The PDK used here is IHP SG13G2 with a modified .lib file: the timing, capacitance and power values were changed, while the .lef, .gds and wire RC files are unchanged. All results below are for the modified .lib, and differ from what the original PDK gives.

==> src/rtl/ddr_wr_buf_pkg.sv <==
// Shared types and helpers for the DDR native-port write buffer.
// Latency: n/a (declarations only).
// Backpressure: n/a.
package ddr_wr_buf_pkg;

    localparam int DEF_DATA_W = 128;
    localparam int DEF_MASK_W = 16;
    localparam int DEF_ADDR_W = 32;

    // Launch FSM: IDLE waits for a beat, ISSUE presents one to the controller.
    typedef enum logic {
        IDLE  = 1'b0,
        ISSUE = 1'b1
    } wr_state_e;

    // Ceiling log2, usable in constant expressions for port widths.
    function automatic int clog2(input int value);
        int r;
        r = 0;
        while ((1 << r) < value) begin
            r = r + 1;
        end
        return r;
    endfunction

endpackage

==> src/rtl/ddr_wr_sfifo.sv <==
// Synchronous FIFO holding {addr, mask, data} write beats; head is read combinationally.
// Latency: a pushed entry is visible at the head one cycle after the push.
// Backpressure: pushes while full and pops while empty are ignored; count is registered.
module ddr_wr_sfifo
    import ddr_wr_buf_pkg::*;
#(
    parameter  int WIDTH = DEF_ADDR_W + DEF_MASK_W + DEF_DATA_W,
    parameter  int DEPTH = 16,
    localparam int PTR_W = clog2(DEPTH),
    localparam int CNT_W = PTR_W + 1
) (
    input  logic             clk,
    input  logic             rst,
    input  logic             push,
    input  logic [WIDTH-1:0] push_data,
    input  logic             pop,
    output logic [WIDTH-1:0] head,
    output logic             full,
    output logic             empty,
    output logic [CNT_W-1:0] count
);

    logic [WIDTH-1:0] mem [DEPTH];
    logic [PTR_W-1:0] wr_ptr;
    logic [PTR_W-1:0] rd_ptr;
    logic             push_ok;
    logic             pop_ok;

    assign full    = (count == CNT_W'(DEPTH));
    assign empty   = (count == '0);
    assign push_ok = push && !full;
    assign pop_ok  = pop && !empty;
    assign head    = mem[rd_ptr];

    // Storage array: data path only, no reset needed.
    always_ff @(posedge clk) begin
        if (push_ok) begin
            mem[wr_ptr] <= push_data;
        end
    end

    // Pointers wrap naturally because DEPTH is a power of two; push+pop keeps count.
    always_ff @(posedge clk or posedge rst) begin
        if (rst) begin
            wr_ptr <= '0;
            rd_ptr <= '0;
            count  <= '0;
        end else begin
            if (push_ok) begin
                wr_ptr <= wr_ptr + 1'b1;
            end
            if (pop_ok) begin
                rd_ptr <= rd_ptr + 1'b1;
            end
            if (push_ok && !pop_ok) begin
                count <= count + 1'b1;
            end else if (!push_ok && pop_ok) begin
                count <= count - 1'b1;
            end
        end
    end

endmodule

==> src/rtl/ddr_native_wr_buffer.sv <==
// Write staging buffer feeding the DDR controller native write port; optional stats via WR_BUF_STATS_EN.
// Latency: beat accepted in cycle N reaches wr_en in cycle N+2; 1 beat/cycle with continuous wr_ack.
// Backpressure: s_ready drops when the FIFO is full; wr_busy blocks launches, never withdraws a presented beat.
module ddr_native_wr_buffer
    import ddr_wr_buf_pkg::*;
#(
    parameter  int DATA_W      = DEF_DATA_W,
    parameter  int MASK_W      = DEF_MASK_W,
    parameter  int ADDR_W      = DEF_ADDR_W,
    parameter  int DEPTH       = 16,
    parameter  int ACK_TIMEOUT = 1023,
    localparam int CNT_W       = clog2(DEPTH) + 1,
    localparam int TMO_W       = clog2(ACK_TIMEOUT + 1)
) (
    input  logic              clk,
    input  logic              reset,
    input  logic              s_valid,
    output logic              s_ready,
    input  logic [ADDR_W-1:0] s_addr,
    input  logic [DATA_W-1:0] s_data,
    input  logic [MASK_W-1:0] s_mask,
    input  logic              wr_busy,
    input  logic              wr_ack,
    output logic              wr_en,
    output logic              wr_addr_en,
    output logic [ADDR_W-1:0] wr_addr,
    output logic [DATA_W-1:0] wr_data,
    output logic [MASK_W-1:0] wr_datamask,
    output logic [CNT_W-1:0]  fill_level,
    output logic              idle,
    output logic              timeout_err
`ifdef WR_BUF_STATS_EN
    ,
    output logic [31:0]       stat_beats,
    output logic [CNT_W-1:0]  stat_max_fill
`endif
);

    localparam int          ENT_W   = ADDR_W + MASK_W + DATA_W;
    localparam [TMO_W-1:0]  TMO_MAX = TMO_W'(ACK_TIMEOUT);
    localparam [TMO_W-1:0]  TMO_PRE = TMO_W'(ACK_TIMEOUT - 1);

    wr_state_e          state;
    wr_state_e          state_nxt;
    logic               pop;
    logic               fifo_full;
    logic               fifo_empty;
    logic [ENT_W-1:0]   head;
    logic [TMO_W-1:0]   tmo_cnt;

    // s_ready comes only from the registered count, so a same-cycle pop at full does not open it.
    assign s_ready = !reset && !fifo_full;

    ddr_wr_sfifo #(
        .WIDTH (ENT_W),
        .DEPTH (DEPTH)
    ) u_fifo (
        .clk       (clk),
        .rst       (reset),
        .push      (s_valid && s_ready),
        .push_data ({s_addr, s_mask, s_data}),
        .pop       (pop),
        .head      (head),
        .full      (fifo_full),
        .empty     (fifo_empty),
        .count     (fill_level)
    );

    // State register.
    always_ff @(posedge clk or posedge reset) begin
        if (reset) begin
            state <= IDLE;
        end else begin
            state <= state_nxt;
        end
    end

    // Launch decision: pop a beat when idle or when the current one is acked, unless busy/empty.
    always_comb begin
        state_nxt = state;
        pop       = 1'b0;
        case (state)
            IDLE: begin
                if (!fifo_empty && !wr_busy) begin
                    pop       = 1'b1;
                    state_nxt = ISSUE;
                end
            end
            ISSUE: begin
                if (wr_ack) begin
                    if (!fifo_empty && !wr_busy) begin
                        pop = 1'b1;
                    end else begin
                        state_nxt = IDLE;
                    end
                end
            end
            default: state_nxt = IDLE;
        endcase
    end

    assign wr_en      = (state == ISSUE);
    assign wr_addr_en = wr_en;
    assign idle       = (fill_level == '0) && (state == IDLE);

    // Output payload registers: load only on a launch so the beat holds until acked.
    always_ff @(posedge clk or posedge reset) begin
        if (reset) begin
            wr_addr     <= '0;
            wr_datamask <= '0;
            wr_data     <= '0;
        end else if (pop) begin
            {wr_addr, wr_datamask, wr_data} <= head;
        end
    end

    // Ack watchdog: counts unacknowledged ISSUE cycles; the error flag is sticky and the beat is kept.
    always_ff @(posedge clk or posedge reset) begin
        if (reset) begin
            tmo_cnt     <= '0;
            timeout_err <= 1'b0;
        end else if (wr_ack) begin
            tmo_cnt <= '0;
        end else if (state == ISSUE) begin
            if (tmo_cnt != TMO_MAX) begin
                tmo_cnt <= tmo_cnt + 1'b1;
            end
            if (tmo_cnt == TMO_PRE) begin
                timeout_err <= 1'b1;
            end
        end
    end

`ifdef WR_BUF_STATS_EN
    // Acknowledged-beat counter (saturating) and FIFO high-water mark.
    always_ff @(posedge clk or posedge reset) begin
        if (reset) begin
            stat_beats    <= '0;
            stat_max_fill <= '0;
        end else begin
            if ((state == ISSUE) && wr_ack && (stat_beats != '1)) begin
                stat_beats <= stat_beats + 1'b1;
            end
            if (fill_level > stat_max_fill) begin
                stat_max_fill <= fill_level;
            end
        end
    end
`endif

endmodule
==> config.mk <==
export PLATFORM = ihp-sg13g2
export DESIGN_NAME = ddr_native_wr_buffer
export DESIGN_NICKNAME = d
export VERILOG_FILES = /design/src/rtl/ddr_wr_buf_pkg.sv /design/src/rtl/ddr_wr_sfifo.sv /design/src/rtl/ddr_native_wr_buffer.sv
export SDC_FILE = /design/constraint.sdc
export NUM_CORES = 2
export LEC_CHECK = 0
export BUFFER_PORTS_ARGS = -buffer_cell sg13g2_buf_4
export CAP_MARGIN = 0
export CELL_PAD_IN_SITES_DETAIL_PLACEMENT = 0
export CELL_PAD_IN_SITES_GLOBAL_PLACEMENT = 1
export CORE_ASPECT_RATIO = 0.75
export CORE_MARGIN = 24
export CORE_UTILIZATION = 40
export DETAILED_ROUTE_END_ITERATION = 7
export HOLD_SLACK_MARGIN = 0.03
export LIB_FILES = /design/modified/sg13g2_stdcell_typ_1p20V_25C.lib
export PLACE_DENSITY_LB_ADDON = 0.3
export SYNTH_ARGS = -nofsm -noshare
export SYNTH_HDL_FRONTEND = slang
export SYNTH_SLANG_ARGS = --single-unit
==> constraint.sdc <==
create_clock -name clk -period 4.85 [get_ports clk]
set_input_delay 0.485 -clock clk [delete_from_list [all_inputs] [get_ports clk]]
set_output_delay 0.485 -clock clk [all_outputs]
set_load 0.005 [all_outputs]
==> ihp-sg13g2_excerpts/config.mk <==
# From ihp-sg13g2/config.mk (excerpt)
# The design's config.mk overrides what is set with ?=.
export DONT_USE_CELLS += \
sg13g2_lgcp_1 \
sg13g2_sighold \
sg13g2_slgcp_1 \
sg13g2_dfrbp_2
export CORE_MARGIN ?= 17.5
export PLACE_DENSITY ?= 0.65
export MIN_ROUTING_LAYER    ?= Metal2
export MAX_ROUTING_LAYER    ?= Metal5
==> ihp-sg13g2_excerpts/tech.lef <==
# From ihp-sg13g2/lef/sg13g2_tech.lef (excerpt)
LAYER Metal1
  TYPE ROUTING ;
  DIRECTION HORIZONTAL ;
  PITCH 0.42 ;
  WIDTH 0.16 ;
END Metal1
LAYER Metal2
  TYPE ROUTING ;
  DIRECTION VERTICAL ;
  PITCH 0.48 ;
  WIDTH 0.20 ;
END Metal2
LAYER Metal3
  TYPE ROUTING ;
  DIRECTION HORIZONTAL ;
  PITCH 0.42 ;
  WIDTH 0.20 ;
END Metal3
LAYER Metal4
  TYPE ROUTING ;
  DIRECTION VERTICAL ;
  PITCH 0.48 ;
  WIDTH 0.20 ;
END Metal4
LAYER Metal5
  TYPE ROUTING ;
  DIRECTION HORIZONTAL ;
  PITCH 0.42 ;
  WIDTH 0.20 ;
END Metal5
# From ihp-sg13g2/lef/sg13g2_stdcell.lef (excerpt)
SITE CoreSite
  CLASS CORE ;
  SIZE 0.48 BY 3.78 ;
END CoreSite
==> ihp-sg13g2_excerpts/setRC.tcl <==
# From ihp-sg13g2/setRC.tcl (excerpt)
# kohm/um and pF/um, for estimates until the routed wires are extracted.
set_layer_rc -layer Metal2 -resistance 2.53519E-03 -capacitance 1.69121E-04
set_layer_rc -layer Metal3 -resistance 1.54329E-03 -capacitance 1.82832E-04
set_layer_rc -layer Metal4 -resistance 6.31424E-04 -capacitance 1.66454E-04
set_layer_rc -layer Metal5 -resistance 6.84051E-04 -capacitance 8.57431E-05
set_wire_rc -signal -resistance 2.07259E-03 -capacitance 1.73072E-04
set_wire_rc -clock -resistance 2.48603E-03 -capacitance 1.44812E-04
==> ihp-sg13g2_excerpts/modified/cells.lib <==
/* modified .lib: these are not the original PDK's values */
/* Excerpt of the modified library that the flow read. It holds, for a selection of cell families,
   the type with the most total area after synthesis. Some cells of the worst setup path after
   synthesis are included. Some of that path's arcs have their delay table, with only the index
   points near the path's slews and loads. Where several tables fit an arc's edges, the slowest sets
   its delay; tables that set no delay on this path are left out. The other tables are samples, cut
   to their first index points. Other cells, attributes and tables are omitted. */
/* /design/modified/sg13g2_stdcell_typ_1p20V_25C.lib (modified) */
library (sg13g2_stdcell_typ_1p20V_25C) {
  delay_model : table_lookup;
  capacitive_load_unit (1,pf);
  leakage_power_unit : "1pW";
  time_unit : "1ns";
  voltage_unit : "1V";
  input_threshold_pct_fall : 50;
  input_threshold_pct_rise : 50;
  nom_voltage : 1.2;
  output_threshold_pct_fall : 50;
  output_threshold_pct_rise : 50;
  slew_lower_threshold_pct_fall : 20;
  slew_lower_threshold_pct_rise : 20;
  slew_upper_threshold_pct_fall : 80;
  slew_upper_threshold_pct_rise : 80;
  power_lut_template (POWER_7x7ds1) {
    variable_1 : input_transition_time;
    variable_2 : total_output_net_capacitance;
  }
  lu_table_template (TIMING_DELAY_7x7ds1) {
    variable_1 : input_net_transition;
    variable_2 : total_output_net_capacitance;
  }
  power_lut_template (passive_POWER_7x1ds1) {
    variable_1 : input_transition_time;
  }
  cell (sg13g2_a21oi_2) {
    area : 14.5152;
    pin (Y) {
      direction : "output";
      function : "!((A1*A2)+B1)";
      timing () {
        related_pin : "B1";
        timing_sense : negative_unate;
        timing_type : combinational;
        when : "(A1 * !A2)";
        cell_rise (TIMING_DELAY_7x7ds1) {
          index_1 ("0.0186, 0.0966");
          index_2 ("0.001, 0.0468, 0.078");
          values ( \
            "0.0611028, 0.269341, 0.406953", \
            "0.100403, 0.3229, 0.460866" \
          );
        }
      }
    }
    pin (A1) {
      direction : "input";
      capacitance : 0.0045923;
    }
    pin (A2) {
      direction : "input";
      capacitance : 0.00480342;
    }
    pin (B1) {
      direction : "input";
      capacitance : 0.00445569;
    }
  }
  cell (sg13g2_a22oi_1) {
    area : 10.8486;
    cell_leakage_power : 74.9871;
    pin (Y) {
      direction : "output";
      function : "!((A1*A2)+(B1*B2))";
      internal_power () {
        related_pin : "B2";
        rise_power (POWER_7x7ds1) {
          index_1 ("0.0186, 0.0966");
          index_2 ("0.001, 0.0234, 0.039");
          values ( \
            "0.00346487, 0.00379205, 0.00377626", \
            "0.0031103, 0.00348929, 0.00357019" \
          );
        }
      }
    }
    pin (A1) {
      direction : "input";
      capacitance : 0.00245185;
    }
    pin (A2) {
      direction : "input";
      capacitance : 0.0024456;
    }
    pin (B1) {
      direction : "input";
      capacitance : 0.00239992;
    }
    pin (B2) {
      direction : "input";
      capacitance : 0.00238216;
    }
  }
  cell (sg13g2_and2_1) {
    area : 9.072;
    cell_leakage_power : 63.3006;
    pin (X) {
      direction : "output";
      function : "(A*B)";
      timing () {
        related_pin : "A";
        timing_sense : positive_unate;
        timing_type : combinational;
        cell_rise (TIMING_DELAY_7x7ds1) {
          index_1 ("0.0186, 0.0966");
          index_2 ("0.001, 0.0234");
          values ( \
            "0.0623196, 0.126977", \
            "0.092578, 0.15815" \
          );
        }
      }
    }
    pin (A) {
      direction : "input";
      capacitance : 0.00256799;
    }
    pin (B) {
      direction : "input";
      capacitance : 0.00256148;
    }
  }
  cell (sg13g2_buf_1) {
    area : 7.2576;
    cell_leakage_power : 55.1585;
    pin (X) {
      direction : "output";
      function : "A";
    }
    pin (A) {
      direction : "input";
      capacitance : 0.00228602;
    }
  }
  cell (sg13g2_buf_4) {
    area : 14.5152;
    pin (X) {
      direction : "output";
      function : "A";
      timing () {
        related_pin : "A";
        timing_sense : positive_unate;
        timing_type : combinational;
        cell_fall (TIMING_DELAY_7x7ds1) {
          index_1 ("0.0186, 0.0966");
          index_2 ("0.001, 0.0936");
          values ( \
            "0.0537024, 0.108916", \
            "0.0858668, 0.141947" \
          );
        }
      }
    }
    pin (A) {
      direction : "input";
      capacitance : 0.00373917;
    }
  }
  cell (sg13g2_dfrbpq_1) {
    area : 48.9888;
    cell_leakage_power : 377.782;
    pin (Q) {
      direction : "output";
      function : "IQ";
      timing () {
        related_pin : "CLK";
        timing_sense : non_unate;
        timing_type : rising_edge;
        cell_rise (TIMING_DELAY_7x7ds1) {
          index_1 ("0.0186, 0.0966, 0.174");
          index_2 ("0.001, 0.0234");
          values ( \
            "0.135991, 0.192754", \
            "0.168678, 0.225941", \
            "0.19101, 0.248168" \
          );
        }
      }
    }
    pin (CLK) {
      direction : "input";
      capacitance : 0.00282507;
      internal_power () {
        rise_power (passive_POWER_7x1ds1) {
          index_1 ("0.0186, 0.0966");
          values ( \
            "0.0133666, 0.0128992" \
          );
        }
      }
    }
    pin (D) {
      direction : "input";
      capacitance : 0.00144801;
    }
    pin (RESET_B) {
      direction : "input";
      capacitance : 0.00518839;
    }
    ff (IQ,IQN) {
      clear : "RESET_B'";
      clocked_on : "CLK";
      next_state : "D";
    }
  }
  cell (sg13g2_inv_1) {
    area : 5.4432;
    cell_leakage_power : 24.5712;
    pin (Y) {
      direction : "output";
      function : "!(A)";
      timing () {
        related_pin : "A";
        timing_sense : negative_unate;
        timing_type : combinational;
        cell_rise (TIMING_DELAY_7x7ds1) {
          index_1 ("0.0186, 0.0966, 0.174");
          index_2 ("0.001, 0.0234");
          values ( \
            "0.027968, 0.11546", \
            "0.0541734, 0.173235", \
            "0.0672646, 0.219001" \
          );
        }
      }
    }
    pin (A) {
      direction : "input";
      capacitance : 0.00226529;
    }
  }
  cell (sg13g2_mux2_1) {
    area : 18.144;
    cell_leakage_power : 172.437;
    pin (X) {
      direction : "output";
      function : "(!S*A0)+(S*A1)";
      timing () {
        related_pin : "S";
        timing_sense : negative_unate;
        timing_type : combinational;
        when : "(A0 * !A1)";
        cell_rise (TIMING_DELAY_7x7ds1) {
          index_1 ("0.0186, 0.0966, 0.174");
          index_2 ("0.001, 0.0234");
          values ( \
            "0.0947608, 0.151539", \
            "0.122068, 0.178931", \
            "0.13905, 0.195892" \
          );
        }
      }
      internal_power () {
        related_pin : "S";
        rise_power (POWER_7x7ds1) {
          index_1 ("0.0186, 0.0966");
          index_2 ("0.001, 0.0234");
          values ( \
            "0.0106198, 0.0110651", \
            "0.010513, 0.0109357" \
          );
        }
      }
    }
    pin (A0) {
      direction : "input";
      capacitance : 0.00222444;
    }
    pin (A1) {
      direction : "input";
      capacitance : 0.00230769;
    }
    pin (S) {
      direction : "input";
      capacitance : 0.00404025;
    }
  }
  cell (sg13g2_nand2_1) {
    area : 7.2576;
    cell_leakage_power : 60.9342;
    pin (Y) {
      direction : "output";
      function : "!(A*B)";
    }
    pin (A) {
      direction : "input";
      capacitance : 0.0026262;
    }
    pin (B) {
      direction : "input";
      capacitance : 0.00271009;
    }
  }
  cell (sg13g2_nand3_1) {
    area : 9.072;
    pin (Y) {
      direction : "output";
      function : "!(A*B*C)";
      timing () {
        related_pin : "C";
        timing_sense : negative_unate;
        timing_type : combinational;
        cell_fall (TIMING_DELAY_7x7ds1) {
          index_1 ("0.0186, 0.0966");
          index_2 ("0.001, 0.0234");
          values ( \
            "0.0731534, 0.246417", \
            "0.106103, 0.286417" \
          );
        }
      }
    }
    pin (A) {
      direction : "input";
      capacitance : 0.00262059;
    }
    pin (B) {
      direction : "input";
      capacitance : 0.00273864;
    }
    pin (C) {
      direction : "input";
      capacitance : 0.00271104;
    }
  }
  cell (sg13g2_nor2_1) {
    area : 7.2576;
    cell_leakage_power : 35.6571;
    pin (Y) {
      direction : "output";
      function : "!(A+B)";
      timing () {
        related_pin : "A";
        timing_sense : negative_unate;
        timing_type : combinational;
        cell_rise (TIMING_DELAY_7x7ds1) {
          index_1 ("0.0186, 0.0966");
          index_2 ("0.001, 0.0234, 0.039");
          values ( \
            "0.0335583, 0.138334, 0.210157", \
            "0.0524885, 0.163232, 0.235297" \
          );
        }
      }
    }
    pin (A) {
      direction : "input";
      capacitance : 0.00331434;
    }
    pin (B) {
      direction : "input";
      capacitance : 0.00318178;
    }
  }
  cell (sg13g2_o21ai_1) {
    area : 9.072;
    cell_leakage_power : 84.8488;
    pin (Y) {
      direction : "output";
      function : "!((A1+A2)*B1)";
      timing () {
        related_pin : "A1";
        timing_sense : negative_unate;
        timing_type : combinational;
        cell_rise (TIMING_DELAY_7x7ds1) {
          index_1 ("0.0186, 0.0966, 0.174");
          index_2 ("0.001, 0.0234");
          values ( \
            "0.0935781, 0.313078", \
            "0.133488, 0.358445", \
            "0.159438, 0.397271" \
          );
        }
      }
    }
    pin (A1) {
      direction : "input";
      capacitance : 0.00380985;
    }
    pin (A2) {
      direction : "input";
      capacitance : 0.00377488;
    }
    pin (B1) {
      direction : "input";
      capacitance : 0.00362688;
    }
  }
  cell (sg13g2_or3_2) {
    area : 14.5152;
    cell_leakage_power : 109.046;
    pin (X) {
      direction : "output";
      function : "(A+B+C)";
      timing () {
        related_pin : "C";
        timing_sense : positive_unate;
        timing_type : combinational;
        cell_fall (TIMING_DELAY_7x7ds1) {
          index_1 ("0.0186, 0.0966");
          index_2 ("0.001, 0.0468, 0.078");
          values ( \
            "0.207481, 0.335942, 0.393805", \
            "0.249466, 0.377656, 0.435992" \
          );
        }
      }
    }
    pin (A) {
      direction : "input";
      capacitance : 0.00212027;
    }
    pin (B) {
      direction : "input";
      capacitance : 0.00206766;
    }
    pin (C) {
      direction : "input";
      capacitance : 0.0019653;
    }
  }
  cell (sg13g2_tiehi) {
    area : 7.2576;
    cell_leakage_power : 26.7104;
    pin (L_HI) {
      direction : "output";
      function : "1";
    }
  }
  cell (sg13g2_xnor2_1) {
    area : 14.5152;
    cell_leakage_power : 140.232;
    pin (Y) {
      direction : "output";
      function : "!(A^B)";
      timing () {
        related_pin : "A";
        timing_sense : non_unate;
        timing_type : combinational;
        cell_rise (TIMING_DELAY_7x7ds1) {
          index_1 ("0.0186, 0.0966");
          index_2 ("0.001, 0.0234");
          values ( \
            "0.0647314, 0.221834", \
            "0.097506, 0.260114" \
          );
        }
      }
    }
    pin (A) {
      direction : "input";
      capacitance : 0.00505961;
    }
    pin (B) {
      direction : "input";
      capacitance : 0.00457948;
    }
  }
}
The following results are with the modified .lib, not the original.
======== The excerpt's cells in the synthesized netlist ========
cells by type
  library cell      count  area of all instances (µm²)
  dfrbpq_1          3017   147799.2
  mux2_1            2817   51111.6
  a22oi_1           352    3818.7
  buf_1             519    3766.7
  buf_4             77     1117.7
  xnor2_1           13     188.7
  nor2_1            21     152.4
  nand2_1           19     137.9
  inv_1             14     76.2
  o21ai_1           8      72.6
  and2_1            5      45.4
  nand3_1           3      27.2
  a21oi_2           1      14.5
  or3_2             1      14.5
  tiehi             1      7.3
  other types (18)  1493   36562.0
  all cells         8361   244912.6

======== Slew, load and delay along the worst setup path after synthesis ========
OpenSTA, ideal clock, no wires.
start of the path
  path kind ............................... input to register
  input arrival ........................... 0.4850 ns
arc by arc
  library cell  arc       edge in and out  input transition (ns)  load (pF)  arc delay (ns)
  nand2b_1      A_N -> Y  fall -> fall     0.0000                 0.0036     0.0845
  buf_4         A -> X    fall -> fall     0.0462                 0.0206     0.0768
  a21oi_2       B1 -> Y   fall -> rise     0.0271                 0.0088     0.1011
  buf_8         A -> X    rise -> rise     0.0964                 0.0190     0.0866
  nand3_1       C -> Y    rise -> fall     0.0229                 0.0085     0.1332
  buf_8         A -> X    fall -> fall     0.1295                 0.0238     0.1023
  or3_2         C -> X    fall -> fall     0.0246                 0.0085     0.2318
  buf_8         A -> X    fall -> fall     0.0699                 0.0254     0.0827
  buf_16        A -> X    fall -> fall     0.0230                 0.0680     0.0664
  buf_16        A -> X    fall -> fall     0.0247                 0.0918     0.0707
  buf_16        A -> X    fall -> fall     0.0285                 0.0400     0.0643
  mux2_1        S -> X    fall -> rise     0.0204                 0.0014     0.0965
at the end point
  arrival ................................. 1.6818 ns
  required time ........................... 4.7489 ns
  path slack .............................. 3.0671 ns

The following results are with the modified .lib, not the original.
==> results.py <==
metrics = {
    "status": {
        "result_of_the_run": "finished, violations left",
        "failed_checks": "max-fanout violations",
    },
    "yosys": {
        "synth-seq-area-share_pct": 60.3,
        "synth_commonest_cells": "dfrbpq_1 (3017), mux2_1 (2817), mux4_1 (704)",
        "most_used_flip_flop_cell_after_synthesis": "dfrbpq_1",
        "synth_top_area_share_pct": 60.3,
        "synth_cells": 8361,
        "yosys_warnings": 1,
        "yosysMostFrequentCell": "dfrbpq_1",
        "yosys-top-cells-area": "dfrbpq_1 (60%), mux2_1 (21%), mux4_1 (11%), a22oi_1 (1.6%), buf_1 (1.5%)",
        "synthesized_area_per_cell_um2": 29.3,
        "synthesis.area_mm2": 0.245,
        "yosys.area.top_type": "dfrbpq_1",
        "synth.distinct_cells": 33,
        "ys_seq_elements": 3017,
    },
    "route": {
        "postRouteAntennaNets": 0,
        "via_per_inst": 6.12,
        "wl_metal3_um": 246000,
        "routed_wire_length_per_instance_um": 41.1,
        "detailed_routing_iterations_pass_1": 5,
        "wl_metal2_um": 259000,
        "post-route-drc-count": 0,
        "dr_wl_metal4_um": 2900,
        "vias": 75600,
        "totalWireLength_um": 508000,
        "drt-initial-drc-count": 2856,
    },
    "pwr": {
        "total_chip_power_mw": 108,
        "power.net_switching_mw": 18.6,
        "seq_power_share_pct": 57.1,
        "clk_network_pwr_share_pct": 21.3,
        "power.density_mw_per_mm2": 370,
        "combPwrFrac_pct": 21.6,
        "swShare_pct": 17.2,
        "peakVddDrop_mv": 6.55,
        "internal_power_mw": 89.2,
        "static-leakage-power_nw": 10800,
    },
    "worst_setup_path": {
        "max_stage_delay_ps": 740,
        "slowest_stage_cell_on_the_critical_path": "or3_2",
        "critical_path_required_ps": 5130,
        "cp_cell_instances": "buf_4 -> nand2b_1 -> a21oi_2 -> nand3_1 -> or3_2 -> buf_1 -> buf_1 -> buf_1 -> mux2_1",
        "critPathCaptureType": "register",
        "critPathMaxFanout": 8,
        "timing.setup.critical_path_class": "in2reg",
        "path_buf_inv": 4,
        "cpLargestDelayFamily": "simple AND/OR/NAND/NOR gates",
        "timing.critical_path.mode_cell": "buf_1",
        "setup.worst_path.start_class": "input port",
        "worstPathArrival_ps": 3330,
    },
    "clock_tree": {
        "cts-root-to-sink-buffers": 4,
        "cts_resized": 0,
        "number_of_clock_sinks": 3017,
        "number_of_clock_buffers_inserted_by_tritoncts": 451,
        "cts-htree-levels": 6,
        "clock-root-buffer": "buf_16",
        "clk_latency_ps": 400,
        "tritoncts": "done",
        "cts_hold_buffers": 29,
        "clkSlewWorstSetupHoldPaths_ps": 20,
        "cts_setup_buffers": 0,
    },
    "timing": {
        "post_route_setup_tns_ps": 0,
        "post-route-period-util_pct": 62.8,
        "fmaxAchievable_ghz": 0.328,
        "finalHoldViolCount": 0,
        "final_period_minus_worst_setup_slack_ps": 3050,
        "max-slew-margin-rel_pct": 33.5,
        "rsz_0062_raised_after_global_routing": "false",
        "setup_viol_count_final": 0,
        "final.setup_skew_ps": 17.8,
        "worst_slew_pin_tran_ps": 1670,
        "final.hold.worst_slack_ps": 257,
        "slew_violations": 0,
        "number_of_max_fanout_violations_in_the_final_report": 1,
    },
    "run": {
        "max_cap_viol_count": 0,
    },
    "global_routing": {
        "gr-total-overflow": 0,
        "grt_pass1_wl_um": 735000,
        "pin_count_of_the_biggest_net_entering_global_routing": 9,
        "grt_antenna_before_repair": 2,
        "globalRouteTotalUtil_pct": 9.15,
        "grt_pass1_vias": 85900,
    },
    "layout": {
        "instances_no_fill": 12400,
        "finish.utilization_pct": 47.9,
        "syn2layout_area_growth_pct": 19.0,
        "nets": 12500,
        "drive_above_1_share_pct": 7.43,
    },
    "placed_design": {
        "portBuffers": 366,
        "gp_congestion": 0.481,
        "detailed_placement_hpwl_um": 384000,
        "placed_cells_incl_taps": 11900,
    },
    "die": {
        "design.core.area_mm2": 0.608,
        "die_h_um": 726,
        "starting_density_of_the_core_pct": 40.3,
        "horizontal_die_dimension_um": 952,
        "num_tap_cells": 0,
        "placementRows": 178,
        "pin_count": 367,
        "die-area_mm2": 0.691,
    },
    "hold_path": {
        "hp-class": "in2reg",
    },
}
==> cell type report <==
cell class	instances	area [um2]
fill	32000	316000
sequential	3017	148000
multi-input combinational	4338	86700
clock buffer	458	20700
tie	2816	20400
timing repair buffer	1702	15500
inverter	14	78.0
antenna	6	32.7
clock inverter	1	18.1
==> metal layers <==
layer   vias up  global-route usage (%)  part of all wire, %
Metal5        -                       0               0.0096
Metal1    39400                       -                    -
Metal2    35700                    20.6                   51
Metal4        3                 0.00998                 0.57
Metal3      495                    16.3                   48
==> final timing paths <==
| kind | cells past startpoint | slack (ps) | end | from |
|---|---|---|---|---|
| max in group asynchronous | 6 | 3320 | wr_data[16]$_DFFE_PP0P_ | reset |
| min in group asynchronous | 2 | 480 | wr_data[105]$_DFFE_PP0P_ | reset |
| hold reg to reg | 1 | 260 | u_fifo.mem[1][62]$_DFFE_PP_ | u_fifo.mem[1][62]$_DFFE_PP_ |
| hold / removal | 2 | 260 | u_fifo.mem[14][70]$_DFFE_PP_ | s_data[70] |
| setup reg to reg | 10 | 1850 | wr_data[1]$_DFFE_PP0P_ | u_fifo.count[0]$_DFFE_PP0P_ |
| setup / recovery | 9 | 1800 | u_fifo.mem[3][22]$_DFFE_PP_ | reset |
==> flip-flops by register name, summed over array words and instances, names as in the netlist, 4 cells and up <==
signal / count
tmo_cnt: 10
u_fifo.count: 5
u_fifo.mem: 2816
u_fifo.rd_ptr: 4
u_fifo.wr_ptr: 4
wr_addr: 32
wr_data: 128
wr_datamask: 16
==> placed cells by master, fill, tap and decap left out, types with 5 or more instances in the layout <==
cell and count:
a22oi_1 352, o21ai_1 8, xnor2_1 13, nand2b_1 6, dlygate4sd3_1 29, mux2_1 2817
antennanp 6, buf_4 381, a21oi_1 182, inv_1 13, mux4_1 704, nor2b_1 6
and2_1 5, buf_2 69, tiehi 2816, nor2_1 21, a21o_1 177, dfrbpq_1 3017
buf_16 457, nand2_1 19, nor3_1 7, buf_1 1222
==> power groups by stage <==
stage	clock network (mW)	registers [mW]	logic (mW)
after floorplan	0	60.2	18.5
final	22.9	61.5	23.3
after CTS	23.0	61.6	23.6
after detailed placement	0	61.9	23.3
after global routing	23.9	62.3	24.9
after global placement	0	61.5	23.1
==> cells by family after synthesis <==
| group | Yosys count | share of synthesized area (%) |
|---|---|---|
| mux | 3521 | 31.8 |
| flops | 3017 | 60.3 |
| simple gates | 80 | 0.293 |
| compound gates | 721 | 3.19 |
| other cells | 1 | 0.00296 |
| buf+inv | 1005 | 4.25 |
| xor+xnor | 16 | 0.0948 |
==> per-stage QoR <==
| stage | instance area [um2] | worst slack [ps] |
|---|---|---|
| floorplan | 265000 | 1850 |
| global placement | 270000 | 1430 |
| detailed placement | 270000 | 1340 |
| CTS | 291000 | 1700 |
| global route | 291000 | 1500 |
| finish | 291000 | 1800 |
No activity file was read; power rests on OpenSTA's default activity.
